$ cat config.mk
export PLATFORM = asap7
export DESIGN_NAME = atomik_finance_trading_price_tick
export DESIGN_NICKNAME = d
export VERILOG_FILES = /design/src/rtl/atomik_finance_trading_price_tick.sv
export SDC_FILE = /design/constraint.sdc
export NUM_CORES = 1
export LEC_CHECK = 0
export BUFFER_PORTS_ARGS = -buffer_cell BUFx2_ASAP7_75t_R
export CAP_MARGIN = 0
export CORE_MARGIN = 1
export CORE_UTILIZATION = 25
export CORNER = WC
export CTS_BUF_LIST = BUFx4_ASAP7_75t_R BUFx8_ASAP7_75t_R
export DETAILED_ROUTE_END_ITERATION = 7
export SETUP_SLACK_MARGIN = 40.0
export SYNTH_ARGS = -nofsm -noshare
export SYNTH_HDL_FRONTEND = slang
export SYNTH_SLANG_ARGS = --single-unit
$ cat constraint.sdc
# times in ps, capacitances in fF
create_clock -name clk -period 300 [get_ports clk]
set_input_delay 30 -clock clk [delete_from_list [all_inputs] [get_ports clk]]
set_output_delay 30 -clock clk [all_outputs]
set_load 5 [all_outputs]
$ cat src/rtl/atomik_finance_trading_price_tick.sv
// Delta-state accumulator for price ticks: committed base XOR an accumulator of deltas, with undo.
// Define ATOMIK_HISTORY_EN for a HISTORY_DEPTH-deep undo LIFO; otherwise only the last delta can be undone.
module atomik_finance_trading_price_tick #(
  parameter int DATA_WIDTH    = 64,
  parameter int HISTORY_DEPTH = 8
) (
  input  logic                  clk,
  input  logic                  rst_n,
  input  logic                  load_en,
  input  logic                  accumulate_en,
  input  logic                  read_en,
  input  logic                  rollback_en,
  input  logic [DATA_WIDTH-1:0] data_in,
  output logic [DATA_WIDTH-1:0] data_out,
  output logic                  accumulator_zero
);

  if (HISTORY_DEPTH < 2 || (HISTORY_DEPTH & (HISTORY_DEPTH - 1)) != 0) begin : g_bad_history_depth
    $error("HISTORY_DEPTH must be a power of two >= 2");
  end

  // Commands are level enables sampled each rising edge; at most one executes, by fixed priority.
  typedef enum logic [2:0] {
    CMD_IDLE,
    CMD_LOAD,
    CMD_ROLLBACK,
    CMD_ACCUM,
    CMD_READ
  } cmd_t;

  cmd_t                  cmd;
  logic [DATA_WIDTH-1:0] base;
  logic [DATA_WIDTH-1:0] acc;
  logic [DATA_WIDTH-1:0] undo_delta;
  logic                  undo_ok;

  always_comb begin
    cmd = CMD_IDLE;
    if (load_en)            cmd = CMD_LOAD;
    else if (rollback_en)   cmd = CMD_ROLLBACK;
    else if (accumulate_en) cmd = CMD_ACCUM;
    else if (read_en)       cmd = CMD_READ;
  end

  always_ff @(posedge clk or negedge rst_n) begin
    if (!rst_n) begin
      base     <= '0;
      acc      <= '0;
      data_out <= '0;
    end else begin
      case (cmd)
        CMD_LOAD: begin
          base <= data_in;
          acc  <= '0;
        end
        CMD_ROLLBACK: begin
          if (undo_ok) acc <= acc ^ undo_delta;
        end
        CMD_ACCUM: acc <= acc ^ data_in;
        CMD_READ: begin
          // Commit: the published state becomes the new base.
          data_out <= base ^ acc;
          base     <= base ^ acc;
          acc      <= '0;
        end
        default: ;
      endcase
    end
  end

  assign accumulator_zero = (acc == '0);

`ifdef ATOMIK_HISTORY_EN
  localparam int PTR_W = $clog2(HISTORY_DEPTH);
  localparam int CNT_W = $clog2(HISTORY_DEPTH + 1);

  logic [DATA_WIDTH-1:0] hist [HISTORY_DEPTH];
  logic [PTR_W-1:0]      wr_ptr;
  logic [PTR_W-1:0]      top_ptr;
  logic [CNT_W-1:0]      count;

  assign top_ptr    = wr_ptr - 1'b1;
  assign undo_ok    = (count != '0);
  assign undo_delta = hist[top_ptr];

  // Ring buffer: pushing while full overwrites the oldest slot, count saturates.
  always_ff @(posedge clk or negedge rst_n) begin
    if (!rst_n) begin
      wr_ptr <= '0;
      count  <= '0;
    end else begin
      case (cmd)
        CMD_LOAD, CMD_READ: begin
          wr_ptr <= '0;
          count  <= '0;
        end
        CMD_ROLLBACK: begin
          if (undo_ok) begin
            wr_ptr <= top_ptr;
            count  <= count - 1'b1;
          end
        end
        CMD_ACCUM: begin
          wr_ptr <= wr_ptr + 1'b1;
          if (count != CNT_W'(HISTORY_DEPTH)) count <= count + 1'b1;
        end
        default: ;
      endcase
    end
  end

  // Slot contents only matter while counted, so storage needs no reset.
  always_ff @(posedge clk) begin
    if (cmd == CMD_ACCUM) hist[wr_ptr] <= data_in;
  end
`else
  logic [DATA_WIDTH-1:0] last_delta;
  logic                  last_valid;

  assign undo_ok    = last_valid;
  assign undo_delta = last_delta;

  always_ff @(posedge clk or negedge rst_n) begin
    if (!rst_n) begin
      last_delta <= '0;
      last_valid <= 1'b0;
    end else begin
      case (cmd)
        CMD_LOAD, CMD_READ, CMD_ROLLBACK: last_valid <= 1'b0;
        CMD_ACCUM: begin
          last_delta <= data_in;
          last_valid <= 1'b1;
        end
        default: ;
      endcase
    end
  end
`endif

endmodule

$ cat asap7_excerpts/config.mk
# From asap7/config.mk (excerpt)
# A value set with ?= is a default, which the design's own settings replace.
export DONT_USE_CELLS          = *x1p*_ASAP7* *xp*_ASAP7*
export DONT_USE_CELLS          += SDF* ICG*
export IO_PLACER_H             ?= M4
export IO_PLACER_V             ?= M5
export PLACE_DENSITY ?= 0.60
export MIN_ROUTING_LAYER       ?= M2
export MIN_CLK_ROUTING_LAYER   ?= M4
export MAX_ROUTING_LAYER       ?= M7
$ cat asap7_excerpts/tech.lef
# From asap7/lef/asap7_tech_1x_201209.lef (excerpt)
LAYER M2
  TYPE ROUTING ;
  DIRECTION HORIZONTAL ;
  WIDTH 0.018 ;
  PITCH 0.045 0.036 ;
END M2
LAYER M3
  TYPE ROUTING ;
  DIRECTION VERTICAL ;
  PITCH 0.036 ;
  WIDTH 0.018 ;
END M3
LAYER M4
  TYPE ROUTING ;
  DIRECTION HORIZONTAL ;
  PITCH 0.048 ;
  WIDTH 0.024 ;
END M4
LAYER M5
  TYPE ROUTING ;
  DIRECTION VERTICAL ;
  PITCH 0.048 ;
  WIDTH 0.024 ;
END M5
LAYER M6
  TYPE ROUTING ;
  DIRECTION HORIZONTAL ;
  PITCH 0.064 ;
  WIDTH 0.032 ;
END M6
LAYER M7
  TYPE ROUTING ;
  DIRECTION VERTICAL ;
  PITCH 0.064 ;
  WIDTH 0.032 ;
  TYPE ROUTING ;
  DIRECTION VERTICAL ;
END M7
# From asap7/lef/asap7sc7p5t_28_R_1x_220121a.lef (excerpt)
SITE asap7sc7p5t
  CLASS CORE ;
  SIZE 0.054 BY 0.270 ;
END asap7sc7p5t
$ cat asap7_excerpts/setRC.tcl
# From asap7/setRC.tcl (excerpt)
# kohm/um and fF/um, for estimates until the routed wires are extracted.
set_layer_rc -layer M2 -resistance 4.62311E-02 -capacitance 1.84542E-01
set_layer_rc -layer M3 -resistance 3.63251E-02 -capacitance 1.53955E-01
set_layer_rc -layer M4 -resistance 2.03083E-02 -capacitance 1.89434E-01
set_layer_rc -layer M5 -resistance 1.93005E-02 -capacitance 1.71593E-01
set_layer_rc -layer M6 -resistance 1.18619E-02 -capacitance 1.76146E-01
set_layer_rc -layer M7 -resistance 1.25311E-02 -capacitance 1.47030E-01
set_wire_rc -signal -resistance 3.23151E-02 -capacitance 1.73323E-01
set_wire_rc -clock -resistance 5.13971E-02 -capacitance 1.44549E-01
$ cat asap7_excerpts/cells.lib
/* Excerpt of the cell library that the flow read, with its values unchanged. It holds, for a
   selection of cell families, the type with the most total area after synthesis (run 1). Some cells
   of the worst setup path after synthesis (run 1) are included. Some of that path's arcs have their
   delay table, with only the index points near the path's slews and loads. The other tables are
   samples, cut to their first index points. All files have the units and conditions of the first.
   Other cells, attributes and tables are omitted. */
/* asap7/lib/NLDM/asap7sc7p5t_AO_RVT_SS_nldm_211120.lib.gz */
library (asap7sc7p5t_AO_RVT_SS_nldm_211120) {
  delay_model : table_lookup;
  capacitive_load_unit (1,ff);
  leakage_power_unit : "1pW";
  time_unit : "1ps";
  voltage_unit : "1V";
  nom_temperature : 100;
  nom_voltage : 0.63;
  operating_conditions (PVT_0P63V_100C) {
    process : 1;
    temperature : 100;
    voltage : 0.63;
  }
  cell (AO21x1_ASAP7_75t_R) {
    area : 0.08748;
    leakage_power () {
      value : 1595.57;
    }
    pin (Y) {
      direction : output;
      function : "(A1 * A2) + (B)";
      max_capacitance : 46.08;
    }
    pin (A1) {
      direction : input;
      capacitance : 0.514506;
    }
    pin (A2) {
      direction : input;
      capacitance : 0.528252;
    }
    pin (B) {
      direction : input;
      capacitance : 0.529141;
    }
  }
}
/* asap7/lib/NLDM/asap7sc7p5t_INVBUF_RVT_SS_nldm_220122.lib.gz */
library (asap7sc7p5t_INVBUF_RVT_SS_nldm_211120) {
  cell (INVx1_ASAP7_75t_R) {
    area : 0.04374;
    leakage_power () {
      value : 707.158;
    }
    pin (Y) {
      direction : output;
      function : "!A";
      max_capacitance : 46.08;
    }
    pin (A) {
      direction : input;
      capacitance : 0.578766;
    }
  }
}
/* asap7/lib/NLDM/asap7sc7p5t_OA_RVT_SS_nldm_211120.lib.gz */
library (asap7sc7p5t_OA_RVT_SS_nldm_211120) {
  cell (OA21x2_ASAP7_75t_R) {
    area : 0.10206;
    leakage_power () {
      value : 2495.68;
    }
    pin (Y) {
      direction : output;
      function : "(A1 * B) + (A2 * B)";
      max_capacitance : 92.16;
    }
    pin (A1) {
      direction : input;
      capacitance : 0.513005;
    }
    pin (A2) {
      direction : input;
      capacitance : 0.542924;
    }
    pin (B) {
      direction : input;
      capacitance : 0.531608;
    }
  }
}
/* asap7/lib/NLDM/asap7sc7p5t_SEQ_RVT_SS_nldm_220123.lib */
library (asap7sc7p5t_SEQ_RVT_SS_nldm_220123) {
  lu_table_template (delay_template_7x7) {
    variable_1 : input_net_transition;
    variable_2 : total_output_net_capacitance;
  }
  power_lut_template (passive_power_template_7x1) {
    variable_1 : input_transition_time;
  }
  cell (DFFASRHQNx1_ASAP7_75t_R) {
    area : 0.37908;
    leakage_power () {
      value : 4004.39;
    }
    pin (QN) {
      direction : output;
      function : "IQN";
      max_capacitance : 46.08;
      timing () {
        related_pin : "CLK";
        timing_sense : non_unate;
        timing_type : rising_edge;
        cell_rise (delay_template_7x7) {
          index_1 ("5, 10, 20");
          index_2 ("0.72, 1.44, 2.88");
          values ( \
            "75.4111, 83.5419, 97.0244", \
            "77.2531, 85.3986, 98.8772", \
            "80.9714, 89.1247, 102.605" \
          );
        }
      }
    }
    pin (CLK) {
      direction : input;
      capacitance : 0.433982;
      internal_power () {
        when : "(!D * !RESETN * !SETN * !QN)";
        rise_power (passive_power_template_7x1) {
          index_1 ("5, 10, 20");
          values ( \
            "0.212268, 0.210696, 0.208206" \
          );
        }
      }
    }
    pin (D) {
      direction : input;
      capacitance : 0.527811;
    }
    pin (RESETN) {
      direction : input;
      capacitance : 0.704025;
    }
    pin (SETN) {
      direction : input;
      capacitance : 1.02641;
    }
    ff (IQN,IQNN) {
      clear : "!SETN";
      clocked_on : "CLK";
      next_state : "!D";
      preset : "!RESETN";
    }
  }
}
/* asap7/lib/NLDM/asap7sc7p5t_SIMPLE_RVT_SS_nldm_211120.lib.gz */
library (asap7sc7p5t_SIMPLE_RVT_SS_nldm_211120) {
  lu_table_template (delay_template_7x7_x1) {
    variable_1 : input_net_transition;
    variable_2 : total_output_net_capacitance;
  }
  cell (AND4x1_ASAP7_75t_R) {
    area : 0.10206;
    pin (Y) {
      direction : output;
      function : "(A * B * C * D)";
      max_capacitance : 46.08;
      timing () {
        related_pin : "A";
        timing_sense : positive_unate;
        timing_type : combinational;
        cell_rise (delay_template_7x7_x1) {
          index_1 ("20, 40, 80, 160");
          index_2 ("0.72, 1.44, 2.88, 5.76, 11.52");
          values ( \
            "42.5681, 49.0651, 60.0527, 79.6205, 116.932", \
            "48.3751, 54.798, 65.6762, 85.3369, 122.654", \
            "58.105, 64.7437, 75.8849, 95.6346, 132.991", \
            "72.2912, 79.0489, 90.3428, 110.187, 148.354" \
          );
        }
      }
      timing () {
        related_pin : "D";
        timing_sense : positive_unate;
        timing_type : combinational;
        cell_rise (delay_template_7x7_x1) {
          index_1 ("20, 40");
          index_2 ("0.72, 1.44");
          values ( \
            "46.4281, 52.9465", \
            "49.7909, 56.275" \
          );
        }
      }
    }
    pin (A) {
      direction : input;
      capacitance : 0.553061;
    }
    pin (B) {
      direction : input;
      capacitance : 0.510941;
    }
    pin (C) {
      direction : input;
      capacitance : 0.507309;
    }
    pin (D) {
      direction : input;
      capacitance : 0.526481;
    }
  }
  cell (AND5x1_ASAP7_75t_R) {
    area : 0.11664;
    pin (Y) {
      direction : output;
      function : "(A * B * C * D * E)";
      max_capacitance : 368.64;
      timing () {
        related_pin : "E";
        timing_sense : positive_unate;
        timing_type : combinational;
        cell_rise (delay_template_7x7_x1) {
          index_1 ("20, 40");
          index_2 ("5.76, 11.52, 23.04");
          values ( \
            "94.8604, 132.645, 206.566", \
            "98.1136, 135.908, 209.819" \
          );
        }
      }
    }
    pin (A) {
      direction : input;
      capacitance : 0.481024;
    }
    pin (B) {
      direction : input;
      capacitance : 0.433086;
    }
    pin (C) {
      direction : input;
      capacitance : 0.431762;
    }
    pin (D) {
      direction : input;
      capacitance : 0.431474;
    }
    pin (E) {
      direction : input;
      capacitance : 0.469494;
    }
  }
}
; ---- The excerpt's cells in the synthesized netlist (run 1)
[synth_cell_usage]
columns = cell, count, area_um2
row1 = DFFASRHQNx1, 257, 97.424
row2 = AO21x1, 193, 16.884
row3 = OA21x2, 129, 13.166
row4 = INVx1, 259, 11.329
row5 = AND4x1, 11, 1.123
row6 = AND5x1, 7, 0.816
row7 = types not in the excerpt (19), 693, 70.786
row8 = all cells, 1549, 211.527

; ---- Cell delays on the worst setup path before layout (run 1)
; OpenSTA, ideal clock, no wires.
[synth_path_start]
kind = reg2out
launch_clock_arrival_ps = 0.0
[synth_path_arcs]
columns = cell, arc, edges, input_slew_ps, load_fF, cell_delay_ps, out_arrival_ps
row1 = DFFASRHQNx1, CLK->QN, rise->rise, 0.0, 2.55, 92.1, 92.1
row2 = AND4x1, A->Y, rise->rise, 57.4, 0.47, 50.3, 142.4
row3 = AND5x1, E->Y, rise->rise, 20.4, 0.53, 60.6, 203.0
row4 = AND4x1, D->Y, rise->rise, 23.3, 0.55, 45.5, 248.5
row5 = AND4x1, A->Y, rise->rise, 20.7, 5.00, 74.7, 323.1
[synth_path_end]
arrival_time_ps = 323.1
t_required_ps = 270.0
setup_slack_ps = -53.1

==> results of run 1 <==
==> power groups by stage <==
stage	clock (mW)	combinational [mW]	sequential, mW
detailed placement	0	0.658	0.833
finish	0.729	0.815	0.822
global placement	0	0.653	0.832
floorplan	0	0.516	0.833
global route	0.768	0.853	0.828
CTS	0.735	0.778	0.821
==> cells in the mapped netlist <==
cell | n | area share, %
INVx1_ASAP7_75t_R | 259 | 5.4
DFFASRHQNx1_ASAP7_75t_R | 257 | 46
AO21x1_ASAP7_75t_R | 193 | 8.0
AND3x1_ASAP7_75t_R | 129 | 5.3
OA21x2_ASAP7_75t_R | 129 | 6.2
AO32x1_ASAP7_75t_R | 128 | 7.1
BUFx2_ASAP7_75t_R | 81 | 2.8
BUFx3_ASAP7_75t_R | 70 | 2.9
NAND2x1_ASAP7_75t_R | 65 | 2.7
OR3x1_ASAP7_75t_R | 65 | 2.7
OAI21x1_ASAP7_75t_R | 64 | 3.5
XNOR2x2_ASAP7_75t_R | 64 | 4.9
AND4x1_ASAP7_75t_R | 11 | 0.53
BUFx6f_ASAP7_75t_R | 11 | 0.76
AND5x1_ASAP7_75t_R | 7 | 0.39
BUFx4f_ASAP7_75t_R | 5 | 0.28
AND2x2_ASAP7_75t_R | 3 | 0.12
AND3x4_ASAP7_75t_R | 1 | 0.096
INVx2_ASAP7_75t_R | 1 | 0.028
INVx3_ASAP7_75t_R | 1 | 0.034
NAND2x2_ASAP7_75t_R | 1 | 0.069
NOR2x2_ASAP7_75t_R | 1 | 0.069
OA31x2_ASAP7_75t_R | 1 | 0.10
OR4x1_ASAP7_75t_R | 1 | 0.048
TIEHIx1_ASAP7_75t_R | 1 | 0.021
==> state kept, by name, indices dropped and copies added (netlist names) <==
name / cells
base: 64
data_out: 64
acc: 64
last_valid: 1
last_delta: 64
==> logic make-up (layout without fill, tap and decap cells) <==
family	Yosys count	in the layout	share of synthesized area, %
AND/OR/NAND/NOR	284	285	12.0
buffers and inverters	428	855	12.1
AO/OA/AOI/OAI	515	515	24.9
XOR/XNOR	64	64	4.85
flip-flops	257	257	46.1
other	1	257	0.0207
==> worst max-delay path, cell delays in order (launching register included) <==
cell and delay (ps):
DFFASRHQNx1_ASAP7_75t_R 89, AND4x1_ASAP7_75t_R 53, AND5x1_ASAP7_75t_R 65, AND4x1_ASAP7_75t_R 48
AND4x2_ASAP7_75t_R 61, BUFx6f_ASAP7_75t_R 34
==> timing repair <==
action                     in CTS  in global routing
gates cloned                   14                  1
setup endpoints to repair     247                243
pin swaps                      45                 62
setup buffers                  74                 41
hold endpoints to repair      232                  2
hold buffers                  131                  2
==> final cells by class <==
cell class	count	area [sq um]
clock buffers	55	8.60
inverters	261	13.4
multi-input cells	864	88.6
flip-flops and latches	257	97.4
repair buffers	534	48.4
fillers	3872	563
well taps	268	7.81
clock inverters	5	0.350
tie cells	257	11.2
==> metal layers <==
metal	vias up	global-route usage [%]	routed length [um]	part of all wire [%]
M1	6317	-	-	-
M7	-	0.0805	7	0.12
M4	184	1.77	677	11
M3	1251	14.6	2870	48
M5	4	2.38	256	4.3
M2	9925	16.5	2110	36
M6	2	0	0	0
==> worst min-delay path by stage <==
stage / end / slack [ps]
floorplan: acc[0]$_DFFE_PN0P_ / 2
global placement: data_out[25]$_DFFE_PN0P_ / 60
detailed placement: data_out[22]$_DFFE_PN0P_ / 59
CTS: base[38]$_DFFE_PN0P_ / 0.05
global route: acc[19]$_DFFE_PN0P_ / 4
finish: data_out[25]$_DFFE_PN0P_ / 10
==> flow_summary_export.csv, run 1 <==
group,metric,value,unit
clock_tree,cts.reportedPaths.clkPinSlew,22,ps
finish,stdcell_area,276,sq um
sta,setup_viol,74,
sta,timing.final.crit_share,167,%
sta,skew,8.41,ps
clock_tree,cts_buffers,35,
job,max_cap_violations,0,
placement,placement.io_buffers,134,
global_route,first_global_vias,16044,
worst_hold_path,timing.hold.worst.class,"input pin to asynchronous set/reset pin",
power,power_report.internal_total,1.61,mW
routing,vias_per_cell,7.07,
sta,timing_worst_slew_pin_value,187,ps
global_route,grt.total_usage,7.21,%
finish,layout.cells.non_filler,2501,
floorplan,die_area,966,sq um
clock_tree,clock_path_buffers,3,
placement,finalWeightedCongestion,0.555,
logic_synthesis,synth_cell_types,25,
global_route,grt_max_degree,59,
finish,insertedDiodeCount,0,
worst_setup_path,end_kind,"output port",
global_route,grt_first_pass_wirelength,8840,um
placement,placedCellCount,2178,
floorplan,floorplan.die.height,31.1,um
power,p_leak,2850,nW
clock_tree,tritoncts_num_sinks,257,
logic_synthesis,yosysSeqAreaShare,46.1,%
logic_synthesis,post_synth_inst_count,1549,
sta,timing.slew.headroom,41.6,%
finish,area_delta_synth_final,30.4,%
placement,placedInstanceArea,239,sq um
sta,final-hold-violation-count,0,
sta,rsz0062_at_grt,"yes",
sta,final_slew_viol_count,0,
power,design_power_total,2.37,mW
placement,dp_hpwl,3790,um
placement,placement.setup.worst_slack,-87.1,ps
routing,remaining_drc_errors,0,
status,run_status,"complete, but fails checks",
routing,detail_route.iter0.violations,478,
floorplan,floorplan.rows,107,
routing,detail-route-antenna-nets,0,
power,irDropWorstVdd,2630,uV
global_route,globalRoute.totalOverflow,0,
logic_synthesis,synth.avg_cell_area,0.137,sq um
worst_setup_path,ff2ff_setup_slack,-68,ps
power,clock_power_share,30.8,%
worst_setup_path,timing.setup.critical_path_class,"flop to output port",
sta,clock.fmax,2000,MHz
logic_synthesis,ys_warn_count,1,
finish,drive_above_1_share,39.1,%
finish,num-nets-final,2280,
worst_setup_path,worstRegToRegCells,8,
clock_tree,cts_root_buffer,"BUFx8_ASAP7_75t_R",
floorplan,die_x,31.1,um
power,power.share.switching,32.0,%
worst_setup_path,cp_data_required_time,270,ps
worst_setup_path,worst_setup_path_endpoint,"accumulator_zero",
routing,route.vias.total,17683,
power,power_density,8580,nW/um^2
clock_tree,worst_skew_pair.late_latency,119,ps
routing,routed_wl,5920,um
worst_setup_path,r2r-end,"acc[12]$_DFFE_PN0P_",
worst_setup_path,worst_ep_arrival_time,471,ps
clock_tree,cts.htree.levels,2,
sta,post-route-min-period,501,ps
finish,finalCoreUtilization,32.9,%
power,switchingPower,757,uW
status,violated_checks,"negative setup slack",
worst_setup_path,worstSetupStartpointType,"flop",
worst_setup_path,timing.rr.start,"last_valid$_DFFE_PN0P_",
power,comb_power_share,34.5,%
logic_synthesis,ys_seq_elements,257,
finish,layout_commonest_cell,"BUFx2_ASAP7_75t_R",
floorplan,initial_utilization,25.2,%
sta,hold_ws,9.96,ps
finish,mostFrequentLayoutCells,"306 x BUFx2_ASAP7_75t_R, 257 x DFFASRHQNx1_ASAP7_75t_R, 257 x TIEHIx1_ASAP7_75t_R",
floorplan,pin_count,135,
floorplan,core,839,sq um
power,seq_power_share,34.7,%
routing,dr.pass1.iters,4,
sta,setup_tns,-4122,ps
sta,worst_slack,-201,ps
routing,post_drt_wl_per_cell,2.37,um
logic_synthesis,synth_area,212,sq um
clock_tree,cts_tree,"built",
worst_setup_path,path_max_fanout,2,
worst_setup_path,setup.worst_path.start,"acc[3]$_DFFE_PN0P_",
Power figures use the tool's default switching activity.
==> inputs of run 2 (changes only) <==
MAX_ROUTING_LAYER = M5   (was unset)
SETUP_SLACK_MARGIN = 5.0   (was 40.0)
==> run 2 against run 1 <==
  * The flow still finishes with violations (negative setup slack)
  * Sequential share of layout area increased by 0.62 points
  * Clock power increased by 5.6%
  * Cell area decreased by 1.7%
  * Sequential cell count unchanged
  * Core utilization decreased by 0.56 points
  * Critical endpoint unchanged
==> flow_summary_export.csv, run 2 (same netlist as run 1, synthesis figures left out) <==
group,metric,value,unit
status,run_status,"complete, but fails checks",
status,violated_checks,"negative setup slack",
worst_setup_path,cp_common_cell,"AND4x1_ASAP7_75t_R",
routing,vias_per_cell,7.00,
placement,placedCellCount,2173,
worst_setup_path,critPathBufInv,1,
power,p_leak,2660,nW
finish,insertedDiodeCount,0,
clock_tree,cts.reportedPaths.clkPinSlew,22,ps
floorplan,floorplan.rows,107,
worst_hold_path,hold_end,"acc[23]$_DFFE_PN0P_",
finish,n_fill_cell,3926,
finish,num-nets-final,2246,
clock_tree,tritoncts_num_sinks,257,
finish,layout_commonest_cell,"BUFx2_ASAP7_75t_R",
floorplan,die_x,31.1,um
finish,layout.cells.non_filler,2467,
sta,clock.fmax,2020,MHz
global_route,first_global_vias,15797,
worst_hold_path,timing.hold.worst.class,"input pin to flop",
worst_setup_path,end_kind,"output port",
routing,m2_length,2120,um
worst_setup_path,r2r-end,"acc[57]$_DFFE_PN0P_",
worst_setup_path,worstRegToRegCells,7,
worst_setup_path,timing.rr.start,"last_valid$_DFFE_PN0P_",
routing,dr.pass1.iters,4,
placement,finalWeightedCongestion,0.626,
worst_setup_path,cpMaxStageDelayCell,"DFFASRHQNx1_ASAP7_75t_R",
clock_tree,cts_tree,"built",
routing,top_layer_used,"M5",
worst_setup_path,worst_ep_arrival_time,465,ps
routing,routed-wl-m3,2890,um
placement,placement.io_buffers,134,
finish,area_delta_synth_final,28.2,%
floorplan,core,839,sq um
routing,post_drt_wl_per_cell,2.41,um
power,irDropWorstVdd,2490,uV
finish,mostFrequentLayoutCells,"360 x BUFx2_ASAP7_75t_R, 257 x DFFASRHQNx1_ASAP7_75t_R, 257 x TIEHIx1_ASAP7_75t_R",
routing,remaining_drc_errors,0,
routing,detailroute.wirelength.m4,671,um
worst_setup_path,worstSetupStartpointType,"flop",
global_route,grt_max_degree,56,
floorplan,initial_utilization,25.2,%
sta,skew,8.05,ps
finish,drive_above_1_share,35.7,%
clock_tree,cts.htree.levels,2,
routing,route.vias.total,17280,
worst_setup_path,cell_family_contributing_the_most_delay_on_the_critical_path,"simple AND/OR/NAND/NOR gates",
worst_setup_path,timing.critical_path.slowest_cell_delay,89,ps
global_route,grt.total_usage,9.42,%
global_route,globalRoute.totalOverflow,0,
placement,dp_hpwl,3860,um
routing,detail_route.iter0.violations,444,
clock_tree,worst_skew_pair.late_latency,120,ps
routing,routed_wl,5950,um
sta,setup_viol,76,
finish,finalCoreUtilization,32.3,%
sta,timing.slew.headroom,48.8,%
sta,final-hold-violation-count,0,
clock_tree,clock_path_buffers,3,
sta,rsz0062_at_grt,"yes",
sta,post-route-min-period,495,ps
floorplan,pin_count,135,
worst_setup_path,worstPathCellList,"AND4x1, AND5x1, AND4x1, AND4x2, BUFx6f",
worst_setup_path,cp_data_required_time,270,ps
sta,worst_slack,-195,ps
worst_hold_path,min-delay-start,"data_in[23]",
worst_setup_path,ff2ff_setup_slack,-51,ps
worst_setup_path,path_max_fanout,2,
placement,placement.setup.worst_slack,-86.1,ps
clock_tree,cts_root_buffer,"BUFx8_ASAP7_75t_R",
job,max_cap_violations,0,
sta,timing.final.crit_share,165,%
floorplan,floorplan.die.height,31.1,um
floorplan,die_area,966,sq um
global_route,grt_first_pass_wirelength,8840,um
worst_hold_path,timing.hold.worst_path_depth,5,
power,power_density,8810,nW/um^2
worst_setup_path,timing.setup.critical_path_class,"flop to output port",
sta,timing_worst_slew_pin_value,164,ps
sta,final_slew_viol_count,0,
routing,detail-route-antenna-nets,0,
clock_tree,cts_buffers,36,
## run 2: cell count changes in the layout (fill, tap and decap cells not counted), moves of 16 or more
cell	previous run	this run
BUFx3_ASAP7_75t_R	140	61
BUFx2_ASAP7_75t_R	306	360
INVx1_ASAP7_75t_R	186	240
INVx2_ASAP7_75t_R	44	19
BUFx6f_ASAP7_75t_R	66	50
INVx4_ASAP7_75t_R	19	3
## run 2: final cells by class
| class | instances | area (sq um) | area share, % |
|---|---|---|---|
| inverter | 261 | 11.8 | 4.34 |
| sequential | 257 | 97.4 | 35.9 |
| timing repair buffer | 500 | 44.9 | 16.6 |
| clock buffer | 57 | 9.24 | 3.41 |
| tap | 268 | 7.81 | 2.88 |
| multi-input combinational | 863 | 88.4 | 32.6 |
| tie | 257 | 11.2 | 4.15 |
| clock inverter | 4 | 0.306 | 0.113 |
## run 2: repair_timing
action | CTS | global route
endpoints found under the hold margin | 266 | 1
setup endpoints to repair | 129 | 135
pin swaps | 43 | 9
setup buffers | 63 | 25
gates cloned | 11 | 0
hold buffers | 135 | 1
## run 2: how the worst max path moves through the flow
stage / start / to / slack [ps] / depth (start not counted)
after global placement: acc[29]$_DFFE_PN0P_ / accumulator_zero / -88 / 5
after detailed placement: acc[2]$_DFFE_PN0P_ / accumulator_zero / -86 / 5
after floorplan: acc[28]$_DFFE_PN0P_ / accumulator_zero / -46 / 4
final: acc[4]$_DFFE_PN0P_ / accumulator_zero / -195 / 5
after global routing: acc[59]$_DFFE_PN0P_ / accumulator_zero / -214 / 5
after CTS: acc[2]$_DFFE_PN0P_ / accumulator_zero / -205 / 5
## run 2: worst min-delay path, stage by stage
cell	delay (ps)
BUFx2_ASAP7_75t_R	19
BUFx2_ASAP7_75t_R	24
OA21x2_ASAP7_75t_R	28
OAI21x1_ASAP7_75t_R	13
AO32x1_ASAP7_75t_R	37
## run 2: layer usage
metal	track usage [%]	vias to the layer above
M1	-	6248
M2	16.0	9629
M3	14.7	1208
M4	2.45	195
M5	2.19	0
M6	-	0
M7	-	-
## run 2: report_power, final
group | leakage (nW) | internal [mW] | total (mW) | switching [mW]
Combinational | 1900 | 0.394 | 0.797 | 0.401
Sequential | 587 | 0.771 | 0.823 | 0.0507
Clock | 176 | 0.463 | 0.770 | 0.307
Total | 2660 | 1.63 | 2.39 | 0.759
## run 2: per-stage QoR
stage	cell area (sq um)	power, mW	hold WS [ps]	setup TNS, ps
floorplan	224	1.34	1.75	-1481
global placement	239	1.49	55.7	-7900
detailed placement	239	1.49	57.5	-8352
CTS	269	2.38	0.213	-2519
global route	271	2.47	3.24	-3862
finish	271	2.39	10.5	-2564
